File: src/rtl/mult_unit_if.sv
// Command/result bundle between the controller (master) and the multiply unit (slave).
// Carries the Start_mult / Mult_sign request, operands, HI/LO product and status.
interface mult_unit_if #(
  parameter int WIDTH = 32
);
  logic             Start_mult;
  logic             Mult_sign;
  logic [WIDTH-1:0] A;
  logic [WIDTH-1:0] B;
  logic [WIDTH-1:0] Prod_hi;
  logic [WIDTH-1:0] Prod_lo;
  logic             Busy;
  logic             Done;

  modport master (
    output Start_mult, Mult_sign, A, B,
    input  Prod_hi, Prod_lo, Busy, Done
  );

  modport slave (
    input  Start_mult, Mult_sign, A, B,
    output Prod_hi, Prod_lo, Busy, Done
  );
endinterface

File: src/rtl/mult_unit.sv
// Multi-cycle shift-add multiplier (signed/unsigned) producing a 2*WIDTH HI/LO product.
// Optional early termination on an exhausted multiplier: define MULT_EARLY_EXIT_EN.
module mult_unit #(
  parameter int WIDTH = 32
) (
  input  logic       clk,
  input  logic       reset,
  mult_unit_if.slave mif
);
  localparam int CW = (WIDTH > 1) ? $clog2(WIDTH) : 1;

  typedef enum logic {IDLE, RUN} state_t;

  state_t               state_reg;
  logic [2*WIDTH-1:0]   acc_reg;
  logic [2*WIDTH-1:0]   prod_reg;
  logic [WIDTH-1:0]     mcand_reg;
  logic [WIDTH-1:0]     mrem_reg;
  logic [CW-1:0]        cnt_reg;
  logic                 neg_reg;
  logic                 busy_reg;
  logic                 done_reg;

  logic [WIDTH-1:0]     op_mag [2];
  logic [WIDTH:0]       sum_next;
  logic [2*WIDTH-1:0]   acc_next;
  logic [2*WIDTH-1:0]   mag_final;
  logic [WIDTH-1:0]     mrem_next;
  logic                 last_iter;

  // Operand magnitudes: negate only when signed and the sign bit is set;
  // the most negative value maps to 2^(WIDTH-1) as an unsigned magnitude.
  genvar gi;
  generate
    for (gi = 0; gi < 2; gi++) begin : g_mag
      logic [WIDTH-1:0] op;
      assign op         = (gi == 0) ? mif.A : mif.B;
      assign op_mag[gi] = (mif.Mult_sign && op[WIDTH-1]) ? (~op + WIDTH'(1)) : op;
    end
  endgenerate

  always_comb begin
    sum_next  = {1'b0, acc_reg[2*WIDTH-1:WIDTH]} + (mrem_reg[0] ? {1'b0, mcand_reg} : '0);
    acc_next  = {sum_next, acc_reg[WIDTH-1:1]};
    mrem_next = mrem_reg >> 1;
`ifdef MULT_EARLY_EXIT_EN
    // Remaining iterations would only shift zeros in; do them as one barrel shift.
    last_iter = (cnt_reg == CW'(WIDTH - 1)) || (mrem_next == '0);
    mag_final = acc_next >> (CW'(WIDTH - 1) - cnt_reg);
`else
    last_iter = (cnt_reg == CW'(WIDTH - 1));
    mag_final = acc_next;
`endif
  end

  always_ff @(posedge clk) begin
    if (reset) begin
      state_reg <= IDLE;
      acc_reg   <= '0;
      prod_reg  <= '0;
      mcand_reg <= '0;
      mrem_reg  <= '0;
      cnt_reg   <= '0;
      neg_reg   <= 1'b0;
      busy_reg  <= 1'b0;
      done_reg  <= 1'b0;
    end else begin
      done_reg <= 1'b0;
      case (state_reg)
        IDLE: begin
          if (mif.Start_mult) begin
            mcand_reg <= op_mag[0];
            mrem_reg  <= op_mag[1];
            neg_reg   <= mif.Mult_sign & (mif.A[WIDTH-1] ^ mif.B[WIDTH-1]);
            acc_reg   <= '0;
            cnt_reg   <= '0;
            busy_reg  <= 1'b1;
            state_reg <= RUN;
          end
        end
        RUN: begin
          acc_reg  <= acc_next;
          mrem_reg <= mrem_next;
          cnt_reg  <= cnt_reg + 1'b1;
          if (last_iter) begin
            prod_reg  <= neg_reg ? ('0 - mag_final) : mag_final;
            done_reg  <= 1'b1;
            busy_reg  <= 1'b0;
            state_reg <= IDLE;
          end
        end
        default: state_reg <= IDLE;
      endcase
    end
  end

  assign mif.Prod_hi = prod_reg[2*WIDTH-1:WIDTH];
  assign mif.Prod_lo = prod_reg[WIDTH-1:0];
  assign mif.Busy    = busy_reg;
  assign mif.Done    = done_reg;
endmodule

File: src/flat_wrapper.sv
// flat-port wrapper written by rule: the top's interface ports become plain ports
module mult_unit_flat 
#(
  parameter int WIDTH = 32
)
  (clk, reset, mif_Start_mult, mif_Mult_sign, mif_A, mif_B, mif_Prod_hi, mif_Prod_lo, mif_Busy, mif_Done);
  mult_unit_if #(.WIDTH(WIDTH)) mif_i ();
  input  logic clk;
  input  logic reset;
  input wire logic [$bits(mif_i.Start_mult)-1:0] mif_Start_mult;
  input wire logic [$bits(mif_i.Mult_sign)-1:0] mif_Mult_sign;
  input wire logic [$bits(mif_i.A)-1:0] mif_A;
  input wire logic [$bits(mif_i.B)-1:0] mif_B;
  output wire logic [$bits(mif_i.Prod_hi)-1:0] mif_Prod_hi;
  output wire logic [$bits(mif_i.Prod_lo)-1:0] mif_Prod_lo;
  output wire logic [$bits(mif_i.Busy)-1:0] mif_Busy;
  output wire logic [$bits(mif_i.Done)-1:0] mif_Done;
  assign mif_i.Start_mult = mif_Start_mult;
  assign mif_i.Mult_sign = mif_Mult_sign;
  assign mif_i.A = mif_A;
  assign mif_i.B = mif_B;
  assign mif_Prod_hi = mif_i.Prod_hi;
  assign mif_Prod_lo = mif_i.Prod_lo;
  assign mif_Busy = mif_i.Busy;
  assign mif_Done = mif_i.Done;
  mult_unit #(.WIDTH(WIDTH)) u_core (.clk(clk), .reset(reset), .mif(mif_i));
endmodule
File: config.mk
export PLATFORM = ihp-sg13g2
export DESIGN_NAME = mult_unit_flat
export DESIGN_NICKNAME = d
export VERILOG_FILES = /design/src/rtl/mult_unit_if.sv /design/src/rtl/mult_unit.sv /design/src/flat_wrapper.sv
export SDC_FILE = /design/constraint.sdc
export NUM_CORES = 1
export LEC_CHECK = 0
export ABC_AREA = 1
export BUFFER_PORTS_ARGS = -buffer_cell sg13g2_buf_4
export CAP_MARGIN = 0
export CELL_PAD_IN_SITES_DETAIL_PLACEMENT = 0
export CELL_PAD_IN_SITES_GLOBAL_PLACEMENT = 1
export CORE_UTILIZATION = 43
export CTS_BUF_LIST = sg13g2_buf_8
export CTS_CLUSTER_DIAMETER = 50
export DETAILED_ROUTE_END_ITERATION = 10
export PLACE_DENSITY_LB_ADDON = 0.1
export SYNTH_ARGS = -nofsm -noshare
export SYNTH_HDL_FRONTEND = slang
export SYNTH_SLANG_ARGS = --single-unit
export TNS_END_PERCENT = 50
File: constraint.sdc
create_clock -name clk -period 2.95 [get_ports clk]
set_input_delay 0.1475 -clock clk [delete_from_list [all_inputs] [get_ports clk]]
set_output_delay 0.1475 -clock clk [all_outputs]
set_load 0.02 [all_outputs]
==> results of run 1 <==
==> critical path, delay by kind of cell (launching register included) <==
family	cells	cell delay, ps
simple gates	27	2510
buf+inv	2	120
flops	1	180
==> power breakdown <==
part           internal, mW  total (mW)  switching [mW]
registers              3.75        3.78          0.0235
logic                 0.171       0.458           0.287
clock network          1.23        2.01           0.783
total                  5.15        6.24            1.09
==> logic make-up (layout without fill, tap and decap cells) <==
| logic type | count (synthesis) | count (layout) | share of synthesized area |
|---|---|---|---|
| buffers and inverters | 269 | 617 | 0.0767 |
| AO/OA/AOI/OAI | 422 | 422 | 0.186 |
| flip-flops | 200 | 200 | 0.451 |
| AND/OR/NAND/NOR | 603 | 603 | 0.228 |
| other | 1 | 200 | 0.000334 |
| XOR/XNOR | 85 | 85 | 0.0568 |
==> cells in the final DEF (no fill, tap or decap), drive strengths merged, types with 40 or more instances in the layout <==
cell	n
a21oi	169
a22oi	80
buf	426
dfrbpq	200
inv	189
nand2	238
nand3	80
nor2	165
nor3	40
o21ai	155
tiehi	200
xnor2	59
==> worst paths after layout <==
path | cells after the start | from | end
max | 29 | u_core.acc_reg[1]$_SDFFE_PP0P_ | u_core.prod_reg[63]$_SDFFE_PP0P_
min | 3 | mif_B[31] | u_core.mrem_reg[31]$_SDFFE_PP0P_
max reg2reg | 29 | u_core.acc_reg[1]$_SDFFE_PP0P_ | u_core.prod_reg[63]$_SDFFE_PP0P_
min reg2reg | 2 | u_core.prod_reg[22]$_SDFFE_PP0P_ | u_core.prod_reg[22]$_SDFFE_PP0P_
==> per-stage QoR <==
| step | instances | hold WS (ps) | power [mW] |
|---|---|---|---|
| global route | 2127 | 3.48 | 6.46 |
| CTS | 2116 | 6.10 | 6.27 |
| finish | 2127 | 32.7 | 6.24 |
| detailed placement | 2057 | 288 | 4.26 |
| global placement | 2057 | 292 | 4.25 |
| floorplan | 1779 | 247 | 4.07 |
==> layer usage <==
layer / vias up / global-route usage
Metal3: 117 / 0.146
Metal5: - / 0
Metal4: 0 / 0.00166
Metal2: 4956 / 0.219
Metal1: 6263 / -
==> area by class of cell <==
type	instances	area (um2)
Sequential cell	200	9800
Fill cell	2940	22500
Clock buffer	49	1160
Multi-Input combinational cell	1110	10300
Inverter	181	994
Tie cell	200	1450
Clock inverter	8	43.5
Timing Repair Buffer	379	3740
==> repair_timing <==
item | in CTS | in global routing
setup endpoints to repair | 0 | 19
gates resized for setup | 0 | 12
setup buffers | 0 | 11
endpoints found under the hold margin | 2 | 0
hold buffers | 2 | 0
==> metrics.yaml, run 1 <==
cells_and_area:
  final_area_um2: 27500
  antenna_cells: 0
  utilization: 0.549
  nets: 2189
  largest_reg_flops: 64
  drive_above_1_share: 0.109
  syn2layout_area_growth_pct: 26.5
synth:
  netlist_area_um2: 21700
  yosysTopAreaCell: "dfrbpq_1"
  synth_seq_cells: 200
  yosysUniqueCellTypes: 32
  synth_ff_type: "dfrbpq_1"
  synth_top_cell_area_share: 0.451
  syn_inst: 1580
  ys_seq_area_frac: 0.451
  ys_warn_count: 1
  synth_area_leaders: "dfrbpq_1, nand2_1, a21oi_1"
  synthTopCellsByCount: "nand2_1, dfrbpq_1, inv_1"
  synth_most_common_cell: "nand2_1"
  syn_area_per_cell_um2: 13.7
die:
  core_area_um2: 50000
  die_height_um: 260
  ios: 134
  start_util: 0.434
  rows: 59
  fp.dieW_um: 260
  tapCellCount: 0
  die-area_um2: 67400
timing:
  hold_violations: 0
  drv_slew: 0
  setup_viol: 0
  setup_tns_ps: 0
  min_period_over_period: 0.985
  period_needed_ps: 2910
  max_freq_ghz: 0.344
  skew_ps: 8.52
  drv_fanout: 1
  worst_pin_slew_ps: 390
  slew_headroom: 0.844
  worst_slack_ps: 44.3
  rsz0062_at_grt: "true"
grt:
  grt_overflow_total: 0
  grt_pass1_vias: 11834
  antenna_found_initial: 0
  grt_pass1_wl_mm: 74.1
  globalRouteTotalUtil: 0.0898
  grt_max_degree: 17
hold_path:
  hp-class: "input port to flip-flop"
routing:
  vias: 11336
  wl_per_cell_um: 21.5
  metal3_length_mm: 20.1
  drcViolationCount: 0
  wl_metal2_mm: 24.7
  dr.pass1.iters: 7
  vias_per_cell: 5.33
  ant_nets: 0
  wl_metal4_um: 912
  drtIter0Drc: 579
  wirelength_mm: 45.7
  dr.max_layer_used: "Metal4"
cts:
  htree_levels: 5
  clkSlewWorstSetupHoldPaths_ps: 30
  clock-sinks: 200
  cts.path.max_buffers: 3
  ctsRootBufferMaster: "buf_8"
  clk_latency_ps: 310
  cts_tree: "done"
  cts_buffers: 49
setup_path:
  crit_required_ps: 3140
  arrival_ps: 3090
  end_kind: "flip-flop"
  reg2reg_slack_ps: 40
  slowest_stage: "nand3_1"
  cpPeakStageDelay_ps: 200
  crit_type: "flip-flop to flip-flop"
  crit_top_cell: "nand2_2"
  crit_path_max_fanout: 3
  startpoint_type: "flip-flop"
job:
  drv_cap: 0
placement:
  place_ws_ps: -56.4
  dp_hpwl_mm: 36.9
  gp_congestion: 0.498
  port_buffers: 133
  placed_area_um2: 26100
power_and_ir_drop:
  ir_worst_vdd_v: 0.00684
  leakagePower_nw: 1520
  pwr_density_cell_nw_per_um2: 227
outcome:
  status: "finished with violations"
  violations: "fanout limit"
(Power assumes the default switching activity.)
==> run 2, diff against run 1 <==
--- a/config.mk
+++ b/config.mk
@@ -15,6 +15,7 @@
 export CTS_CLUSTER_DIAMETER = 50
 export DETAILED_ROUTE_END_ITERATION = 10
 export PLACE_DENSITY_LB_ADDON = 0.1
+export SETUP_SLACK_MARGIN = 0.1
 export SYNTH_ARGS = -nofsm -noshare
 export SYNTH_HDL_FRONTEND = slang
 export SYNTH_SLANG_ARGS = --single-unit
==> run 2 against run 1 <==
  * The run ends with fanout limit, setup timing unresolved
  * Wire length grew 7.7%
  * Maximum frequency down 17%
  * Via count increased by 6.6%
  * First-iteration DRC count up 17%
  * Sequential power about the same
  * Global-route usage up 0.42 points
  * Cell count rose by 5.7%
  * Core utilization rose by 2.2 points
  * Combinational power grew 5.2%
  * Worst setup slack got worse by 610 ps
  * Largest power group unchanged
==> metrics.yaml, run 2 (synthesis gave the netlist of run 1 again) <==
timing:
  hold_violations: 0  # unchanged
  min_period_over_period: 1.19  # +0.206
  hold_ws_ps: 32.2  # -0.450 ps
  setup_viol: 16  # +16
  drv_slew: 0  # unchanged
  slew_headroom: 0.843  # about the same
  worst_slack_ps: -563  # -608 ps
  max_freq_ghz: 0.285  # -17%
  skew_ps: 7.50  # -1.02 ps
  worst_pin_slew_ps: 392  # +2.05 ps
  period_needed_ps: 3510  # +608 ps
  drv_fanout: 1  # unchanged
  rsz0062_at_grt: "true"
routing:
  wirelength_mm: 49.2  # +7.7%
  vias_per_cell: 5.37  # +0.84%
  dr.pass1.iters: 5  # -2
  drtIter0Drc: 676  # +17%
  wl_per_cell_um: 21.9  # +1.9%
  wl_metal2_mm: 26.0  # +5.2%
  drcViolationCount: 0  # unchanged
  ant_nets: 0  # unchanged
  wl_metal4_mm: 2.33  # +160%
  metal3_length_mm: 20.9  # +4.0%
  vias: 12082  # +6.6%
setup_path:
  cp_top_family: "buffers and inverters"
  r2r-start: "u_core.acc_reg[1]$_SDFFE_PP0P_"
  crit_top_cell: "buf_1"
  reg2reg_slack_ps: -560  # -610 ps
  cpPeakStageDelay_ps: 180  # -20 ps
  cp.depth: 42  # +45%
  critPathLaunch: "u_core.acc_reg[1]$_SDFFE_PP0P_"
  crit_required_ps: 3130  # about the same
  r2r_end: "u_core.prod_reg[8]$_SDFFE_PP0P_"
  path_buf_inv: 35  # +33
  startpoint_type: "flip-flop"
  end_kind: "flip-flop"
  arrival_ps: 3700  # +610 ps
  crit_type: "flip-flop to flip-flop"
  r2r_cells: 42  # +45%
  slowest_stage: "dfrbpq_2"
  crit_path_max_fanout: 2  # -1
cts:
  cts.path.max_buffers: 3  # unchanged
  cts_tree: "done"
  clk_latency_ps: 310  # about the same
  cts_buffers: 49  # unchanged
  clkSlewWorstSetupHoldPaths_ps: 30  # about the same
  clock-sinks: 200  # unchanged
  htree_levels: 5  # unchanged
  ctsRootBufferMaster: "buf_8"
cells_and_area:
  drive_above_1_share: 0.125  # +0.0164
  mostFrequentLayoutCells: "buf_1, nand2_1, tiehi"
  nets: 2310  # +5.5%
  final_area_um2: 28500  # +3.9%
  syn2layout_area_growth_pct: 31.5
  antenna_cells: 0  # unchanged
  final_common_cell: "buf_1"
  largest_reg_flops: 64  # unchanged
die:
  ios: 134  # unchanged
  core_area_um2: 50000  # unchanged
  fp.dieW_um: 260  # unchanged
  start_util: 0.434  # unchanged
  die_height_um: 260  # unchanged
  rows: 59  # unchanged
  die-area_um2: 67400  # unchanged
  tapCellCount: 0  # unchanged
grt:
  grt_overflow_total: 0  # unchanged
  grt_max_degree: 17  # unchanged
  globalRouteTotalUtil: 0.0940  # +0.00418
  grt_pass1_vias: 12305  # +4.0%
  grt_pass1_wl_mm: 77.4  # +4.4%
  antenna_found_initial: 0  # unchanged
job:
  drv_cap: 0  # unchanged
power_and_ir_drop:
  pwr_density_cell_nw_per_um2: 220  # -3.4%
  leakagePower_nw: 1480  # -3.0%
  total_power_mw: 6.27  # +0.43%
  ir_worst_vdd_v: 0.00480  # -30%
placement:
  dp_hpwl_mm: 36.9  # unchanged
  port_buffers: 133  # unchanged
  gp_congestion: 0.498  # unchanged
  placed_area_um2: 26100  # unchanged
  place_ws_ps: -56.4  # unchanged
outcome:
  status: "finished with violations"
  violations: "fanout limit, setup timing"
hold_path:
  hold_end: "u_core.mrem_reg[31]$_SDFFE_PP0P_"
  hp-class: "input port to flip-flop"
  hold_path_depth: 3  # unchanged
  min_from: "mif_B[31]"
run 2: area by class of cell:
cell class / instances / area (um2)
fill: 2848 / 21400
multi-input combinational: 1110 / 10400
sequential: 200 / 9810
timing repair buffer: 500 / 4720
tie: 200 / 1450
clock buffer: 49 / 1160
inverter: 181 / 1000
clock inverter: 8 / 43.5
run 2: per-layer routing:
metal   vias to the layer above  share of wire  global-route usage
Metal5                        -        0.00049                   0
Metal2                     5319           0.53               0.229
Metal4                        6          0.047             0.00656
Metal1                     6500              -                   -
Metal3                      257           0.42               0.149
run 2: repair_timing:
action                                  in CTS  in global routing
pin swaps                                   11                 19
endpoints found under the setup margin       5                 39
resized for setup                            0                 67
hold buffers                                 2                  0
hold endpoints to repair                     2                  0
setup buffers                               96                 36
run 2: worst reg2reg max path, delay by kind of cell (launching register included):
kind                      cells  stage delay [ps]
AOI/OAI and AO/OA             1               80
DFF                           1              180
xor gates and xnor gates      1              140
and+or+nand+nor               5              410
buffers and inverters        35             2560
run 2: how the worst max path moves through the flow:
stage                                         to  slack, ps
2_1_floorplan   u_core.prod_reg[63]$_SDFFE_PP0P_        200
3_3_place_gp   u_core.mcand_reg[31]$_SDFFE_PP0P_         20
3_5_place_dp   u_core.mcand_reg[30]$_SDFFE_PP0P_        -60
4_1_cts         u_core.prod_reg[63]$_SDFFE_PP0P_         50
5_1_grt          u_core.prod_reg[8]$_SDFFE_PP0P_       -710
6_report         u_core.prod_reg[8]$_SDFFE_PP0P_       -560
run 2: stage by stage:
stage	cells	setup TNS, ps	utilization
4_1_cts	2212	0	0.561
6_report	2248	-2950	0.571
3_3_place_gp	2057	0	0.522
3_5_place_dp	2057	-188	0.522
5_1_grt	2248	-7540	0.571
2_1_floorplan	1779	0	-
run 2: power by group:
group | internal, mW | switching (mW)
logic | 0.185 | 0.297
registers | 3.75 | 0.0234
clock network | 1.23 | 0.786
total | 5.16 | 1.11
==> run 3, diff against run 2 <==
--- a/config.mk
+++ b/config.mk
@@ -10,8 +10,8 @@
 export CAP_MARGIN = 0
 export CELL_PAD_IN_SITES_DETAIL_PLACEMENT = 0
 export CELL_PAD_IN_SITES_GLOBAL_PLACEMENT = 1
-export CORE_UTILIZATION = 43
-export CTS_BUF_LIST = sg13g2_buf_8
+export CORE_UTILIZATION = 42
+export CTS_BUF_LIST = sg13g2_buf_4 sg13g2_buf_8 sg13g2_buf_16
 export CTS_CLUSTER_DIAMETER = 50
 export DETAILED_ROUTE_END_ITERATION = 10
 export PLACE_DENSITY_LB_ADDON = 0.1
==> run 3 against run 2 <==
  * Critical path depth down 14
  * Cell count decreased by 3.3%
  * Non-clock buffer count is 74 lower
  * First-iteration DRC count shrank 36%
  * The flow finishes with violations (fanout limit)
  * Global-route usage is 0.57 points lower
==> metrics.yaml, run 3 (synthesis gave the netlist of run 1 again) <==
placement:
  gp_congestion: 0.485  # -2.7%
  place_ws_ps: -29.6  # +26.8 ps
  port_buffers: 133  # unchanged
  dp_hpwl_mm: 36.5  # -1.3%
  place_inst: 2015  # -2.0%
  placed_area_um2: 25800  # -1.2%
timing:
  skew_ps: 19.8  # +12.3 ps
  worst_slack_ps: 56.4  # +620 ps
  hold_violations: 0  # unchanged
  slew_headroom: 0.698  # -0.146
  min_period_over_period: 0.981  # -0.210
  period_needed_ps: 2890  # -620 ps
  worst_pin_slew_ps: 758  # +366 ps
  drv_slew: 0  # unchanged
  rsz0062_at_grt: "true"
  drv_fanout: 1  # unchanged
  setup_viol: 0  # -16
  hold_ws_ps: 23.5  # -8.73 ps
  max_freq_ghz: 0.346  # +21%
  setup_tns_ps: 0  # +2950 ps
die:
  ios: 134  # unchanged
  rows: 59  # unchanged
  start_util: 0.429  # -0.00551
  fp.dieW_um: 262  # +1.0%
  die-area_um2: 68800  # +2.1%
  tapCellCount: 0  # unchanged
  core_area_um2: 50600  # +1.3%
  die_height_um: 262  # +1.0%
power_and_ir_drop:
  intPower_mw: 5.58  # +8.0%
  leakagePower_nw: 1520  # +2.6%
  switchingPower_mw: 1.19  # +8.0%
  total_power_mw: 6.78  # +8.0%
  pwr_density_cell_nw_per_um2: 236  # +7.4%
  clock_power_share: 0.368  # +0.047
  pwr-share-comb: 0.075  # -0.002
  p_sw_frac: 0.176  # about the same
  ir_worst_vdd_v: 0.00818  # +70%
  seqPwrFrac: 0.557  # -0.045
setup_path:
  crit_top_cell: "nand2_2"
  reg2reg_slack_ps: 60  # +620 ps
  r2r_end: "u_core.prod_reg[61]$_SDFFE_PP0P_"
  end_kind: "flip-flop"
  crit_path_max_fanout: 6  # +4
  arrival_ps: 3140  # -560 ps
  cpPeakStageDelay_ps: 220  # +40 ps
  crit_type: "flip-flop to flip-flop"
  slowest_stage: "dfrbpq_1"
  critPathLaunch: "u_core.mrem_reg[0]$_SDFFE_PP0P_"
  r2r-start: "u_core.mrem_reg[0]$_SDFFE_PP0P_"
  r2r_cells: 28  # -33%
  startpoint_type: "flip-flop"
  crit_required_ps: 3200  # +70 ps
grt:
  globalRouteTotalUtil: 0.0883  # -0.00570
  grt_overflow_total: 0  # unchanged
  antenna_found_initial: 0  # unchanged
  grt_pass1_wl_mm: 73.1  # -5.5%
  grt_pass1_vias: 11722  # -4.7%
  grt_max_degree: 17  # unchanged
routing:
  drtIter0Drc: 430  # -36%
  drcViolationCount: 0  # unchanged
  wirelength_mm: 47.5  # -3.6%
  wl_per_cell_um: 21.8  # -0.35%
  dr.pass1.iters: 5  # unchanged
  vias_per_cell: 5.34  # -0.70%
  vias: 11603  # -4.0%
  ant_nets: 0  # unchanged
cells_and_area:
  mostFrequentLayoutCells: "buf_1, nand2_1, tiehi"
  final_area_um2: 28700  # +0.63%
  largest_reg_flops: 64  # unchanged
  nets: 2236  # -3.2%
  final_common_cell: "buf_1"
  utilization: 0.567  # -0.00370
  syn2layout_area_growth_pct: 32.3
  antenna_cells: 0  # unchanged
  nFillCells: 2894  # +1.6%
  drive_above_1_share: 0.125  # -0.000330
  multi_input_area_um2: 10400  # +0.25%
  seq_area_um2: 9800  # about the same
  final-instance-count-excl-fill: 2174  # -3.3%
cts:
  cts_tree: "done"
  clk_latency_ps: 390  # +80 ps
  cts.path.max_buffers: 3  # unchanged
  ctsRootBufferMaster: "buf_8"
  htree_levels: 5  # unchanged
  cts_buffers: 49  # unchanged
  clock-sinks: 200  # unchanged
  clkSlewWorstSetupHoldPaths_ps: 30  # about the same
outcome:
  status: "finished with violations"
  violations: "fanout limit"
job:
  drv_cap: 0  # unchanged
hold_path:
  min_from: "mif_A[1]"
  hold_path_depth: 3  # unchanged
  hold_end: "u_core.mcand_reg[1]$_SDFFE_PP0P_"
  hp-class: "input port to flip-flop"
==> run 3: layer usage <==
layer | GRT usage | vias up | wire length, um
Metal1 | - | 6356 | -
Metal2 | 0.215 | 5107 | 25600
Metal3 | 0.145 | 140 | 20800
Metal4 | 0 | 0 | 1020
Metal5 | 0 | - | 0
==> run 3: how the worst max path moves through the flow <==
stage	endpoint	slack (ps)	cells after the start
detailed placement	u_core.mrem_reg[30]$_SDFFE_PP0P_	-30	29
global placement	u_core.mrem_reg[30]$_SDFFE_PP0P_	-1	29
global route	u_core.prod_reg[61]$_SDFFE_PP0P_	-260	28
finish	u_core.prod_reg[61]$_SDFFE_PP0P_	60	28
CTS	u_core.prod_reg[63]$_SDFFE_PP0P_	80	30
floorplan	u_core.prod_reg[63]$_SDFFE_PP0P_	200	30
==> run 3: critical path, delay by kind of cell (launching register included) <==
| family | cells | cell delay (ps) |
|---|---|---|
| xor+xnor | 2 | 250 |
| flops | 1 | 220 |
| buf+inv | 4 | 310 |
| simple gates | 20 | 1760 |
| compound gates | 2 | 270 |
==> run 3: power groups by stage <==
stage,clock [mW],sequential (mW),combinational (mW)
2_1_floorplan,0,3.80,0.269
3_5_place_dp,0,3.81,0.447
3_3_place_gp,0,3.81,0.444
4_1_cts,2.54,3.77,0.479
6_report,2.49,3.77,0.510
5_1_grt,2.66,3.78,0.571
==> run 3: layout make-up <==
class / count / area share
multi-input combinational: 1110 / 0.362
inverter: 181 / 0.0357
sequential: 200 / 0.341
clock inverter: 8 / 0.00152
clock buffer: 49 / 0.0524
tie: 200 / 0.0505
timing repair buffer: 426 / 0.157
==> run 3: repair_timing <==
| item | CTS | global route |
|---|---|---|
| endpoints found under the hold margin | 33 | 7 |
| gates resized for setup | 4 | 61 |
| endpoints found under the setup margin | 4 | 27 |
| pin swaps | 5 | 32 |
| setup buffers | 2 | 58 |
| hold buffers | 34 | 8 |
